--- src/rtl/led_string_serializer.sv ---
// WS2812-style single-wire serializer: one-pixel holding register, pulse-width bit coding,
// frame latch and underrun detection. Define LED_SERIALIZER_RGBW_EN for 32-bit GRBW pixels.
module led_string_serializer #(
    parameter int N_LEDS       = 128,
    parameter int BIT_CYCLES   = 25,
    parameter int T0H_CYCLES   = 8,
    parameter int T1H_CYCLES   = 16,
    parameter int LATCH_CYCLES = 1200,
`ifdef LED_SERIALIZER_RGBW_EN
    localparam int PIXEL_BITS  = 32,
`else
    localparam int PIXEL_BITS  = 24,
`endif
    localparam int IDX_W       = $clog2(N_LEDS + 1)
) (
    input  logic                  clk,
    input  logic                  reset,
    input  logic [PIXEL_BITS-1:0] pixel_data,
    input  logic                  pixel_valid,
    output logic                  pixel_ready,
    output logic                  sdi,
    output logic                  busy,
    output logic                  underrun,
    output logic [IDX_W-1:0]      pixel_index
);

    localparam int CYC_W = (BIT_CYCLES > 1) ? $clog2(BIT_CYCLES) : 1;
    localparam int BIT_W = $clog2(PIXEL_BITS);
    localparam int LAT_W = (LATCH_CYCLES > 1) ? $clog2(LATCH_CYCLES) : 1;

    localparam logic [CYC_W-1:0] CYC_LAST = CYC_W'(BIT_CYCLES - 1);
    localparam logic [CYC_W-1:0] T0H      = CYC_W'(T0H_CYCLES);
    localparam logic [CYC_W-1:0] T1H      = CYC_W'(T1H_CYCLES);
    localparam logic [BIT_W-1:0] BIT_LAST = BIT_W'(PIXEL_BITS - 1);
    localparam logic [LAT_W-1:0] LAT_LAST = LAT_W'(LATCH_CYCLES - 1);
    localparam logic [IDX_W-1:0] IDX_FULL = IDX_W'(N_LEDS);

    typedef enum logic [1:0] {ST_IDLE, ST_SEND, ST_LATCH} state_t;

    state_t                state_q, state_d;
    logic [PIXEL_BITS-1:0] hold_q, hold_d;
    logic [PIXEL_BITS-1:0] shift_q, shift_d;
    logic                  hold_full_q, hold_full_d;
    logic [CYC_W-1:0]      cyc_q, cyc_d;
    logic [BIT_W-1:0]      bit_q, bit_d;
    logic [LAT_W-1:0]      lat_q, lat_d;
    logic [IDX_W-1:0]      idx_q, idx_d;
    logic                  sdi_q, sdi_d;

    logic                  handshake;
    logic                  load;
    logic                  pixel_end;
    logic [IDX_W-1:0]      idx_inc;

    assign handshake = pixel_valid && !hold_full_q;
    assign pixel_end = (state_q == ST_SEND) && (cyc_q == CYC_LAST) && (bit_q == BIT_LAST);
    assign idx_inc   = idx_q + IDX_W'(1);

    always_ff @(posedge clk) begin
        if (reset) begin
            state_q     <= ST_IDLE;
            hold_q      <= '0;
            shift_q     <= '0;
            hold_full_q <= 1'b0;
            cyc_q       <= '0;
            bit_q       <= '0;
            lat_q       <= '0;
            idx_q       <= '0;
            sdi_q       <= 1'b0;
        end else begin
            state_q     <= state_d;
            hold_q      <= hold_d;
            shift_q     <= shift_d;
            hold_full_q <= hold_full_d;
            cyc_q       <= cyc_d;
            bit_q       <= bit_d;
            lat_q       <= lat_d;
            idx_q       <= idx_d;
            sdi_q       <= sdi_d;
        end
    end

    always_comb begin
        state_d = state_q;
        shift_d = shift_q;
        cyc_d   = cyc_q;
        bit_d   = bit_q;
        lat_d   = lat_q;
        idx_d   = idx_q;
        load    = 1'b0;
        case (state_q)
            ST_IDLE: begin
                if (hold_full_q) begin
                    load    = 1'b1;
                    idx_d   = '0;
                    state_d = ST_SEND;
                end
            end
            ST_SEND: begin
                if (cyc_q != CYC_LAST) begin
                    cyc_d = cyc_q + CYC_W'(1);
                end else begin
                    cyc_d = '0;
                    if (bit_q != BIT_LAST) begin
                        bit_d   = bit_q + BIT_W'(1);
                        shift_d = {shift_q[PIXEL_BITS-2:0], 1'b0};
                    end else begin
                        idx_d = idx_inc;
                        if (idx_inc != IDX_FULL && hold_full_q) begin
                            load = 1'b1;
                        end else begin
                            state_d = ST_LATCH;
                            lat_d   = '0;
                        end
                    end
                end
            end
            ST_LATCH: begin
                if (lat_q != LAT_LAST) begin
                    lat_d = lat_q + LAT_W'(1);
                end else if (hold_full_q) begin
                    load    = 1'b1;
                    idx_d   = '0;
                    state_d = ST_SEND;
                end else begin
                    state_d = ST_IDLE;
                end
            end
            default: state_d = ST_IDLE;
        endcase

        if (load) begin
            shift_d = hold_q;
            cyc_d   = '0;
            bit_d   = '0;
        end

        // A fresh handshake wins over the clear caused by a load in the same cycle.
        hold_full_d = handshake ? 1'b1 : (load ? 1'b0 : hold_full_q);
        hold_d      = handshake ? pixel_data : hold_q;

        // sdi is registered, so it is computed from the values the counters take next.
        sdi_d = (state_d == ST_SEND) && (cyc_d < (shift_d[PIXEL_BITS-1] ? T1H : T0H));
    end

    always_comb begin
        busy        = (state_q != ST_IDLE);
        pixel_ready = !hold_full_q;
        underrun    = pixel_end && (idx_inc != IDX_FULL) && !hold_full_q;
        sdi         = sdi_q;
        pixel_index = idx_q;
    end

endmodule

--- config.mk ---
export PLATFORM = ihp-sg13g2
export DESIGN_NAME = led_string_serializer
export DESIGN_NICKNAME = d
export VERILOG_FILES = /design/src/rtl/led_string_serializer.sv
export SDC_FILE = /design/constraint.sdc
export NUM_CORES = 1
export LEC_CHECK = 0
export ABC_AREA = 1
export BUFFER_PORTS_ARGS = -buffer_cell sg13g2_buf_2
export CAP_MARGIN = 30
export CORE_ASPECT_RATIO = 0.6
export CORE_MARGIN = 25
export CORE_UTILIZATION = 55
export CTS_BUF_LIST = sg13g2_buf_8
export CTS_CLUSTER_SIZE = 6
export DETAILED_ROUTE_END_ITERATION = 10
export GPL_TIMING_DRIVEN = 0
export PLACE_DENSITY = 0.83
export SKIP_CTS_REPAIR_TIMING = 1
export SLEW_MARGIN = 25
export SYNTH_ARGS = -nofsm -noshare
export SYNTH_HDL_FRONTEND = slang
export SYNTH_SLANG_ARGS = --single-unit
--- constraint.sdc ---
create_clock -name clk -period 2.25 [get_ports clk]
set_clock_uncertainty 0.05 [all_clocks]
set_input_delay 0 -clock clk [delete_from_list [all_inputs] [get_ports clk]]
set_output_delay 0 -clock clk [all_outputs]
set_load 0.01 [all_outputs]
--- ihp-sg13g2_excerpts/config.mk ---
# Excerpt of ihp-sg13g2/config.mk
# A value set with ?= is a default, which the design's own settings replace.
export DONT_USE_CELLS += \
sg13g2_lgcp_1 \
sg13g2_sighold \
sg13g2_slgcp_1 \
sg13g2_dfrbp_2
export IO_PLACER_V ?= Metal2
export IO_PLACER_H ?= Metal3
export CORE_MARGIN ?= 17.5
export PLACE_DENSITY ?= 0.65
export MIN_ROUTING_LAYER    ?= Metal2
export MAX_ROUTING_LAYER    ?= Metal5
--- ihp-sg13g2_excerpts/tech.lef ---
# Excerpt of ihp-sg13g2/lef/sg13g2_tech.lef
LAYER Metal1
  TYPE ROUTING ;
  DIRECTION HORIZONTAL ;
  PITCH 0.42 ;
  WIDTH 0.16 ;
END Metal1
LAYER Metal2
  TYPE ROUTING ;
  DIRECTION VERTICAL ;
  PITCH 0.48 ;
  WIDTH 0.20 ;
END Metal2
LAYER Metal3
  TYPE ROUTING ;
  DIRECTION HORIZONTAL ;
  PITCH 0.42 ;
  WIDTH 0.20 ;
END Metal3
LAYER Metal4
  TYPE ROUTING ;
  DIRECTION VERTICAL ;
  PITCH 0.48 ;
  WIDTH 0.20 ;
END Metal4
LAYER Metal5
  TYPE ROUTING ;
  DIRECTION HORIZONTAL ;
  PITCH 0.42 ;
  WIDTH 0.20 ;
END Metal5
# Excerpt of ihp-sg13g2/lef/sg13g2_stdcell.lef
SITE CoreSite
  CLASS CORE ;
  SIZE 0.48 BY 3.78 ;
END CoreSite
--- ihp-sg13g2_excerpts/setRC.tcl ---
# Excerpt of ihp-sg13g2/setRC.tcl
# kohm/um and pF/um, for estimates until the routed wires are extracted.
set_layer_rc -layer Metal2 -resistance 2.53519E-03 -capacitance 1.69121E-04
set_layer_rc -layer Metal3 -resistance 1.54329E-03 -capacitance 1.82832E-04
set_layer_rc -layer Metal4 -resistance 6.31424E-04 -capacitance 1.66454E-04
set_layer_rc -layer Metal5 -resistance 6.84051E-04 -capacitance 8.57431E-05
set_wire_rc -signal -resistance 2.07259E-03 -capacitance 1.73072E-04
set_wire_rc -clock -resistance 2.48603E-03 -capacitance 1.44812E-04
--- ihp-sg13g2_excerpts/cells.lib ---
/* An excerpt, not the whole library; the values are those that the flow read. It holds, for a
   selection of cell families, the type with the most total area after synthesis. Some cells of the
   worst setup path after synthesis are included. Some of that path's arcs have their delay table,
   in full. The other tables are samples, cut to their first index points. Other cells, attributes
   and tables are omitted. */
/* ihp-sg13g2/lib/sg13g2_stdcell_typ_1p20V_25C.lib */
library (sg13g2_stdcell_typ_1p20V_25C) {
  delay_model : table_lookup;
  capacitive_load_unit (1,pf);
  leakage_power_unit : "1pW";
  time_unit : "1ns";
  voltage_unit : "1V";
  nom_temperature : 25;
  nom_voltage : 1.2;
  operating_conditions (sg13g2_stdcell_typ_1p20V_25C) {
    process : 1;
    temperature : 25;
    voltage : 1.2;
  }
  power_lut_template (POWER_7x7ds1) {
    variable_1 : input_transition_time;
    variable_2 : total_output_net_capacitance;
  }
  lu_table_template (TIMING_DELAY_7x7ds1) {
    variable_1 : input_net_transition;
    variable_2 : total_output_net_capacitance;
  }
  power_lut_template (passive_POWER_7x1ds1) {
    variable_1 : input_transition_time;
  }
  cell (sg13g2_a21oi_1) {
    area : 9.072;
    cell_leakage_power : 114.477;
    pin (Y) {
      direction : "output";
      function : "!((A1*A2)+B1)";
      max_capacitance : 0.3;
    }
    pin (A1) {
      direction : "input";
      capacitance : 0.00301392;
    }
    pin (A2) {
      direction : "input";
      capacitance : 0.00304949;
    }
    pin (B1) {
      direction : "input";
      capacitance : 0.00287829;
    }
  }
  cell (sg13g2_dfrbpq_1) {
    area : 48.9888;
    cell_leakage_power : 510.516;
    pin (Q) {
      direction : "output";
      function : "IQ";
      max_capacitance : 0.3;
    }
    pin (CLK) {
      direction : "input";
      capacitance : 0.00276968;
      internal_power () {
        rise_power (passive_POWER_7x1ds1) {
          index_1 ("0.0186, 0.0966");
          values ( \
            "0.0110468, 0.0106605" \
          );
        }
      }
    }
    pin (D) {
      direction : "input";
      capacitance : 0.00141962;
    }
    pin (RESET_B) {
      direction : "input";
      capacitance : 0.00508666;
    }
    ff (IQ,IQN) {
      clear : "RESET_B'";
      clocked_on : "CLK";
      next_state : "D";
    }
  }
  cell (sg13g2_nand2_2) {
    area : 10.8864;
    cell_leakage_power : 160.595;
    pin (Y) {
      direction : "output";
      function : "!(A*B)";
      max_capacitance : 0.6;
      internal_power () {
        related_pin : "B";
        rise_power (POWER_7x7ds1) {
          index_1 ("0.0186, 0.0966, 0.174");
          index_2 ("0.001, 0.0468, 0.078");
          values ( \
            "0.0038376, 0.00416932, 0.00411242", \
            "0.00355756, 0.00389618, 0.0039378", \
            "0.00382455, 0.003821, 0.00387565" \
          );
        }
      }
    }
    pin (A) {
      direction : "input";
      capacitance : 0.00559162;
    }
    pin (B) {
      direction : "input";
      capacitance : 0.00571313;
    }
  }
  cell (sg13g2_nand3_1) {
    area : 9.072;
    pin (Y) {
      direction : "output";
      function : "!(A*B*C)";
      max_capacitance : 0.3;
      timing () {
        related_pin : "C";
        timing_sense : negative_unate;
        timing_type : combinational;
        cell_fall (TIMING_DELAY_7x7ds1) {
          index_1 ("0.0186, 0.0966, 0.174, 0.3294, 0.6408, 1.263, 2.5074");
          index_2 ("0.001, 0.0234, 0.039, 0.0648, 0.108, 0.18, 0.3");
          values ( \
            "0.0571511, 0.192513, 0.285443, 0.439264, 0.696317, 1.12471, 1.839", \
            "0.0828929, 0.223763, 0.317191, 0.471129, 0.728545, 1.15743, 1.87152", \
            "0.099889, 0.250183, 0.344842, 0.499122, 0.756678, 1.18554, 1.8998", \
            "0.123249, 0.295429, 0.395541, 0.55316, 0.811579, 1.24064, 1.95658", \
            "0.153729, 0.37037, 0.482429, 0.65214, 0.919915, 1.35218, 2.06685", \
            "0.191117, 0.4857, 0.621321, 0.817591, 1.11162, 1.56554, 2.29138", \
            "0.248953, 0.650458, 0.832689, 1.07665, 1.42319, 1.93123, 2.70611" \
          );
        }
      }
    }
    pin (A) {
      direction : "input";
      capacitance : 0.00287977;
    }
    pin (B) {
      direction : "input";
      capacitance : 0.00300949;
    }
    pin (C) {
      direction : "input";
      capacitance : 0.00297917;
    }
  }
  cell (sg13g2_nor2_2) {
    area : 10.8864;
    cell_leakage_power : 165.861;
    pin (Y) {
      direction : "output";
      function : "!(A+B)";
      max_capacitance : 0.3;
    }
    pin (A) {
      direction : "input";
      capacitance : 0.00580332;
    }
    pin (B) {
      direction : "input";
      capacitance : 0.00560432;
    }
  }
  cell (sg13g2_nor2b_2) {
    area : 12.7008;
    pin (Y) {
      direction : "output";
      function : "!(A+!B_N)";
      max_capacitance : 0.6;
      timing () {
        related_pin : "A";
        timing_sense : negative_unate;
        timing_type : combinational;
        cell_rise (TIMING_DELAY_7x7ds1) {
          index_1 ("0.0186, 0.0966, 0.174, 0.3294, 0.6408, 1.263, 2.5074");
          index_2 ("0.001, 0.0468, 0.078, 0.1296, 0.216, 0.36, 0.6");
          values ( \
            "0.0307219, 0.166918, 0.257092, 0.405377, 0.653767, 1.06762, 1.75655", \
            "0.0513053, 0.202243, 0.292557, 0.441398, 0.690123, 1.10406, 1.79484", \
            "0.0617032, 0.235822, 0.327424, 0.476224, 0.724669, 1.13937, 1.82792", \
            "0.0761514, 0.293664, 0.394833, 0.548381, 0.797729, 1.21153, 1.90119", \
            "0.0947806, 0.380969, 0.505954, 0.681406, 0.944173, 1.36145, 2.05083", \
            "0.118572, 0.500238, 0.662401, 0.883606, 1.19224, 1.64553, 2.34493", \
            "0.148311, 0.654464, 0.874507, 1.16672, 1.56439, 2.11179, 2.89584" \
          );
        }
      }
    }
    pin (A) {
      direction : "input";
      capacitance : 0.00567165;
    }
    pin (B_N) {
      direction : "input";
      capacitance : 0.00268047;
    }
  }
}
**Cells and area after synthesis, for the excerpt's cell types**

Instances and area:

| library cell | count | total area (µm²) |
|---|---|---|
| dfrbpq_1 | 81 | 3968.1 |
| nand2_2 | 46 | 500.8 |
| a21oi_1 | 49 | 444.5 |
| nor2_2 | 37 | 402.8 |
| nor2b_2 | 22 | 279.4 |
| nand3_1 | 12 | 108.9 |
| other types (23) | 267 | 2218.9 |
| all cells | 514 | 7923.4 |

**Cell delays on the worst setup path before layout**

Ideal clock, no wire load.

- Path type: reg-to-reg
- Clock arrival at the launching flip-flop: 0.0000 ns

Arc by arc:

| library cell | arc | edges | input slew (ns) | output load (pF) | cell delay (ns) |
|---|---|---|---|---|---|
| dfrbpq_1 | CLK->Q | rise->rise | 0.0000 | 0.0250 | 0.2168 |
| nand2_2 | B->Y | rise->fall | 0.1094 | 0.0083 | 0.0781 |
| nor2b_2 | A->Y | fall->rise | 0.0486 | 0.0151 | 0.0822 |
| nand3_1 | C->Y | rise->fall | 0.0836 | 0.0110 | 0.1413 |
| nand2_2 | A->Y | fall->rise | 0.1204 | 0.0118 | 0.0648 |
| inv_2 | A->Y | rise->fall | 0.0524 | 0.0055 | 0.0312 |
| nand2_2 | A->Y | fall->rise | 0.0206 | 0.0175 | 0.0450 |
| nand3_1 | A->Y | rise->fall | 0.0503 | 0.0036 | 0.0703 |
| buf_4 | A->X | fall->fall | 0.0594 | 0.0392 | 0.1087 |
| buf_16 | A->X | fall->fall | 0.0452 | 0.0552 | 0.0854 |
| nor2b_2 | A->Y | fall->rise | 0.0271 | 0.0058 | 0.0473 |
| nor2_2 | A->Y | rise->fall | 0.0432 | 0.0028 | 0.0342 |
| nor2_1 | B->Y | fall->rise | 0.0206 | 0.0014 | 0.0384 |

- Arrival: 1.0438 ns
- Data required time: 2.0760 ns
- Setup slack: 1.0322 ns

==> flow_summary.json <==
{
  "status": "finished, violations left",
  "failed_checks": "max-fanout violations",
  "fp.coreArea_mm2": 0.01398,
  "maxSlewViolCount": 0,
  "intPower_mw": 2.737,
  "synth_warnings": 1,
  "rr_worst_depth": 14,
  "clk_latency_ns": 0.23,
  "start_util_pct": 56.68,
  "period_minus_slack_ns": 1.717,
  "finalHoldViolCount": 0,
  "p_sw_mw": 0.6057,
  "peakVddDrop_v": 0.005317,
  "syn_area_mm2": 0.007923,
  "required_ns": 2.30,
  "grt_max_degree": 17,
  "synth.distinct_cells": 29,
  "dp_hpwl_um": 10740,
  "grtUsageTotal_pct": 6.641,
  "route.metal4.wl_um": 927,
  "wire_per_inst_um": 21.34,
  "fanout_violations": 1,
  "ant_nets": 0,
  "cts_max_level": 4,
  "numPortBuffers": 38,
  "switching_share_pct": 18.12,
  "path_class": "reg2reg",
  "drive_gt1_share_pct": 26.26,
  "metal3_length_um": 6446,
  "synth_top_flop_cell": "dfrbpq_1",
  "grt_pass1_wl_um": 22590,
  "fill_cells": 638,
  "yosysTopAreaCell": "dfrbpq_1",
  "crit_end": "shift_q[7]",
  "fin_cells": 712,
  "syn_inst": 514,
  "worstSetupStartpoint": "lat_q[0]",
  "max_freq_mhz": 582.4,
  "start_kind": "flip-flop",
  "tritoncts": "built",
  "ys_seq_elements": 81,
  "die-area_mm2": 0.02930,
  "fin_nets": 726,
  "antenna_found_initial": 0,
  "gp_congestion": 0.4734,
  "num_rows": 24,
  "clk_pin_slew_worst_paths_ns": 0.03,
  "clockBufferDepth": 2,
  "cts_sinks": 81,
  "overflow": 0,
  "min_delay_path_depth": 3,
  "regToRegStartpoint": "lat_q[0]",
  "area_growth_pct": 25.14,
  "min_period_over_period_pct": 76.31,
  "n_tap_cell": 0,
  "rsz0062_at_grt": "no",
  "wl_metal2_um": 7819,
  "ys_seq_area_share_pct": 50.08,
  "regToRegSetupSlack_ns": 0.53,
  "die_height_um": 143.0,
  "tightest_slew_ns": 0.3067,
  "synthTopCellsByArea": "dfrbpq_1 (50%), nand2_2 (6.3%), a21oi_1 (5.6%), nand2_1 (5.6%), nor2_2 (5.1%)",
  "cp_max_fo": 8,
  "worst_slack_ns": 0.5330,
  "setup_tns_ns": 0,
  "die_w_um": 205.0,
  "p_comb_share_pct": 9.2,
  "cts-root-buf": "buf_8",
  "synth_area_per_cell_um2": 15.42,
  "drv_cap": 0,
  "drc": 0,
  "pwr-share-seq_pct": 61.6,
  "dr.pass1.iters": 4,
  "grt_pass1_vias": 3733,
  "via_per_inst": 5.327,
  "fin_hold_ws_ns": 0.2296,
  "place_ws_ns": 0.5964,
  "hold_path.class": "in2reg",
  "leakagePower_nw": 320.9,
  "clock_power_share_pct": 29.2,
  "layout_common_cells": "dfrbpq_1 (81), tiehi (81), inv_1 (69)",
  "end_kind": "flip-flop",
  "io-pin-count": 39,
  "num_antenna_cells": 0,
  "slew_headroom_pct": 87.77,
  "dp_cells": 654,
  "cts_buffers": 17,
  "rr_endpoint": "shift_q[7]",
  "wl_um": 15190,
  "via_count": 3793,
  "worstPathArrival_ns": 1.77,
  "setup_violations": 0,
  "drtIter0Drc": 343,
  "powerDensity_mw_per_mm2": 337.2,
  "synth_top_cell_area_share_pct": 50.08
}
==> worst min path at each step <==
stage	from	end	slack [ns]
3_5_place_dp	reset	state_q[0]	0.1
5_1_grt	reset	state_q[0]	0.24
3_3_place_gp	reset	state_q[0]	0.1
6_report	reset	state_q[0]	0.23
4_1_cts	reset	state_q[0]	-0.14
2_1_floorplan	reset	state_q[0]	0.01
==> layer usage <==
metal | GRT usage (%) | share of wire, %
Metal2 | 16.09 | 51
Metal3 | 11.04 | 42
Metal4 | 0.06231 | 6.1
Metal5 | 0 | 0
==> sequential cells by signal (all words and copies together), names as in the netlist <==
register and flops:
pixel_index 8, sdi 1, cyc_q 5, hold_q 24, lat_q 11, state_q 2, bit_q 5, shift_q 24
hold_full_q 1
==> Yosys cell counts (all sizes together) (3+ instances only) <==
| cell | number |
|---|---|
| a21oi | 50 |
| a22oi | 3 |
| and2 | 4 |
| buf | 23 |
| dfrbpq | 81 |
| inv | 61 |
| nand2 | 107 |
| nand2b | 4 |
| nand3 | 12 |
| nand4 | 3 |
| nor2 | 78 |
| nor2b | 27 |
| nor3 | 28 |
| o21ai | 28 |
==> critical path: stages (launching register included) <==
cell	delay, ns
dfrbpq_1	0.22
nand2_2	0.10
nor2_2	0.08
nand2_2	0.08
nor2b_2	0.06
nand2_2	0.07
nand2_1	0.05
nand2_2	0.09
nand3_1	0.08
buf_4	0.15
buf_16	0.09
buf_1	0.26
nor2b_2	0.09
nor2_2	0.09
nor2_2	0.03
==> per-stage QoR <==
step                      cell area, um2  power (mW)  util, %
after floorplan                     8504       2.260        -
after global placement              8849       2.321    63.30
after detailed placement            9009       2.341    64.45
after CTS                           9491       3.316    67.90
after global routing                9916       3.455    70.94
final                               9916       3.343    70.94
==> logic make-up (layout without fill, tap and decap cells) <==
group           count (synthesis)  in the layout  synth area share (%)
xor+xnor                        1              1                0.1832
simple gates                  264            264                 31.62
buf+inv                        84            202                 8.290
other cells                     1             81               0.09160
flops                          81             81                 50.08
compound gates                 83             83                 9.731
==> power by group through the flow <==
stage	sequential [mW]	combinational, mW	clock (mW)
6_report	2.06	0.307	0.978
5_1_grt	2.06	0.337	1.06
4_1_cts	2.06	0.268	0.991
3_5_place_dp	2.08	0.266	0
3_3_place_gp	2.07	0.247	0
2_1_floorplan	2.07	0.191	0
==> layout make-up <==
class | count | area [um2] | area share, %
Sequential cell | 81 | 3968 | 40.02
Multi-Input combinational cell | 348 | 3291 | 33.19
Timing Repair Buffer | 86 | 929.0 | 9.369
Tie cell | 81 | 587.9 | 5.929
Clock buffer | 17 | 401.0 | 4.044
Inverter | 61 | 352.0 | 3.550
Buffer | 23 | 304.8 | 3.074
Clock inverter | 15 | 81.65 | 0.8234
(Power assumes the default switching activity.)
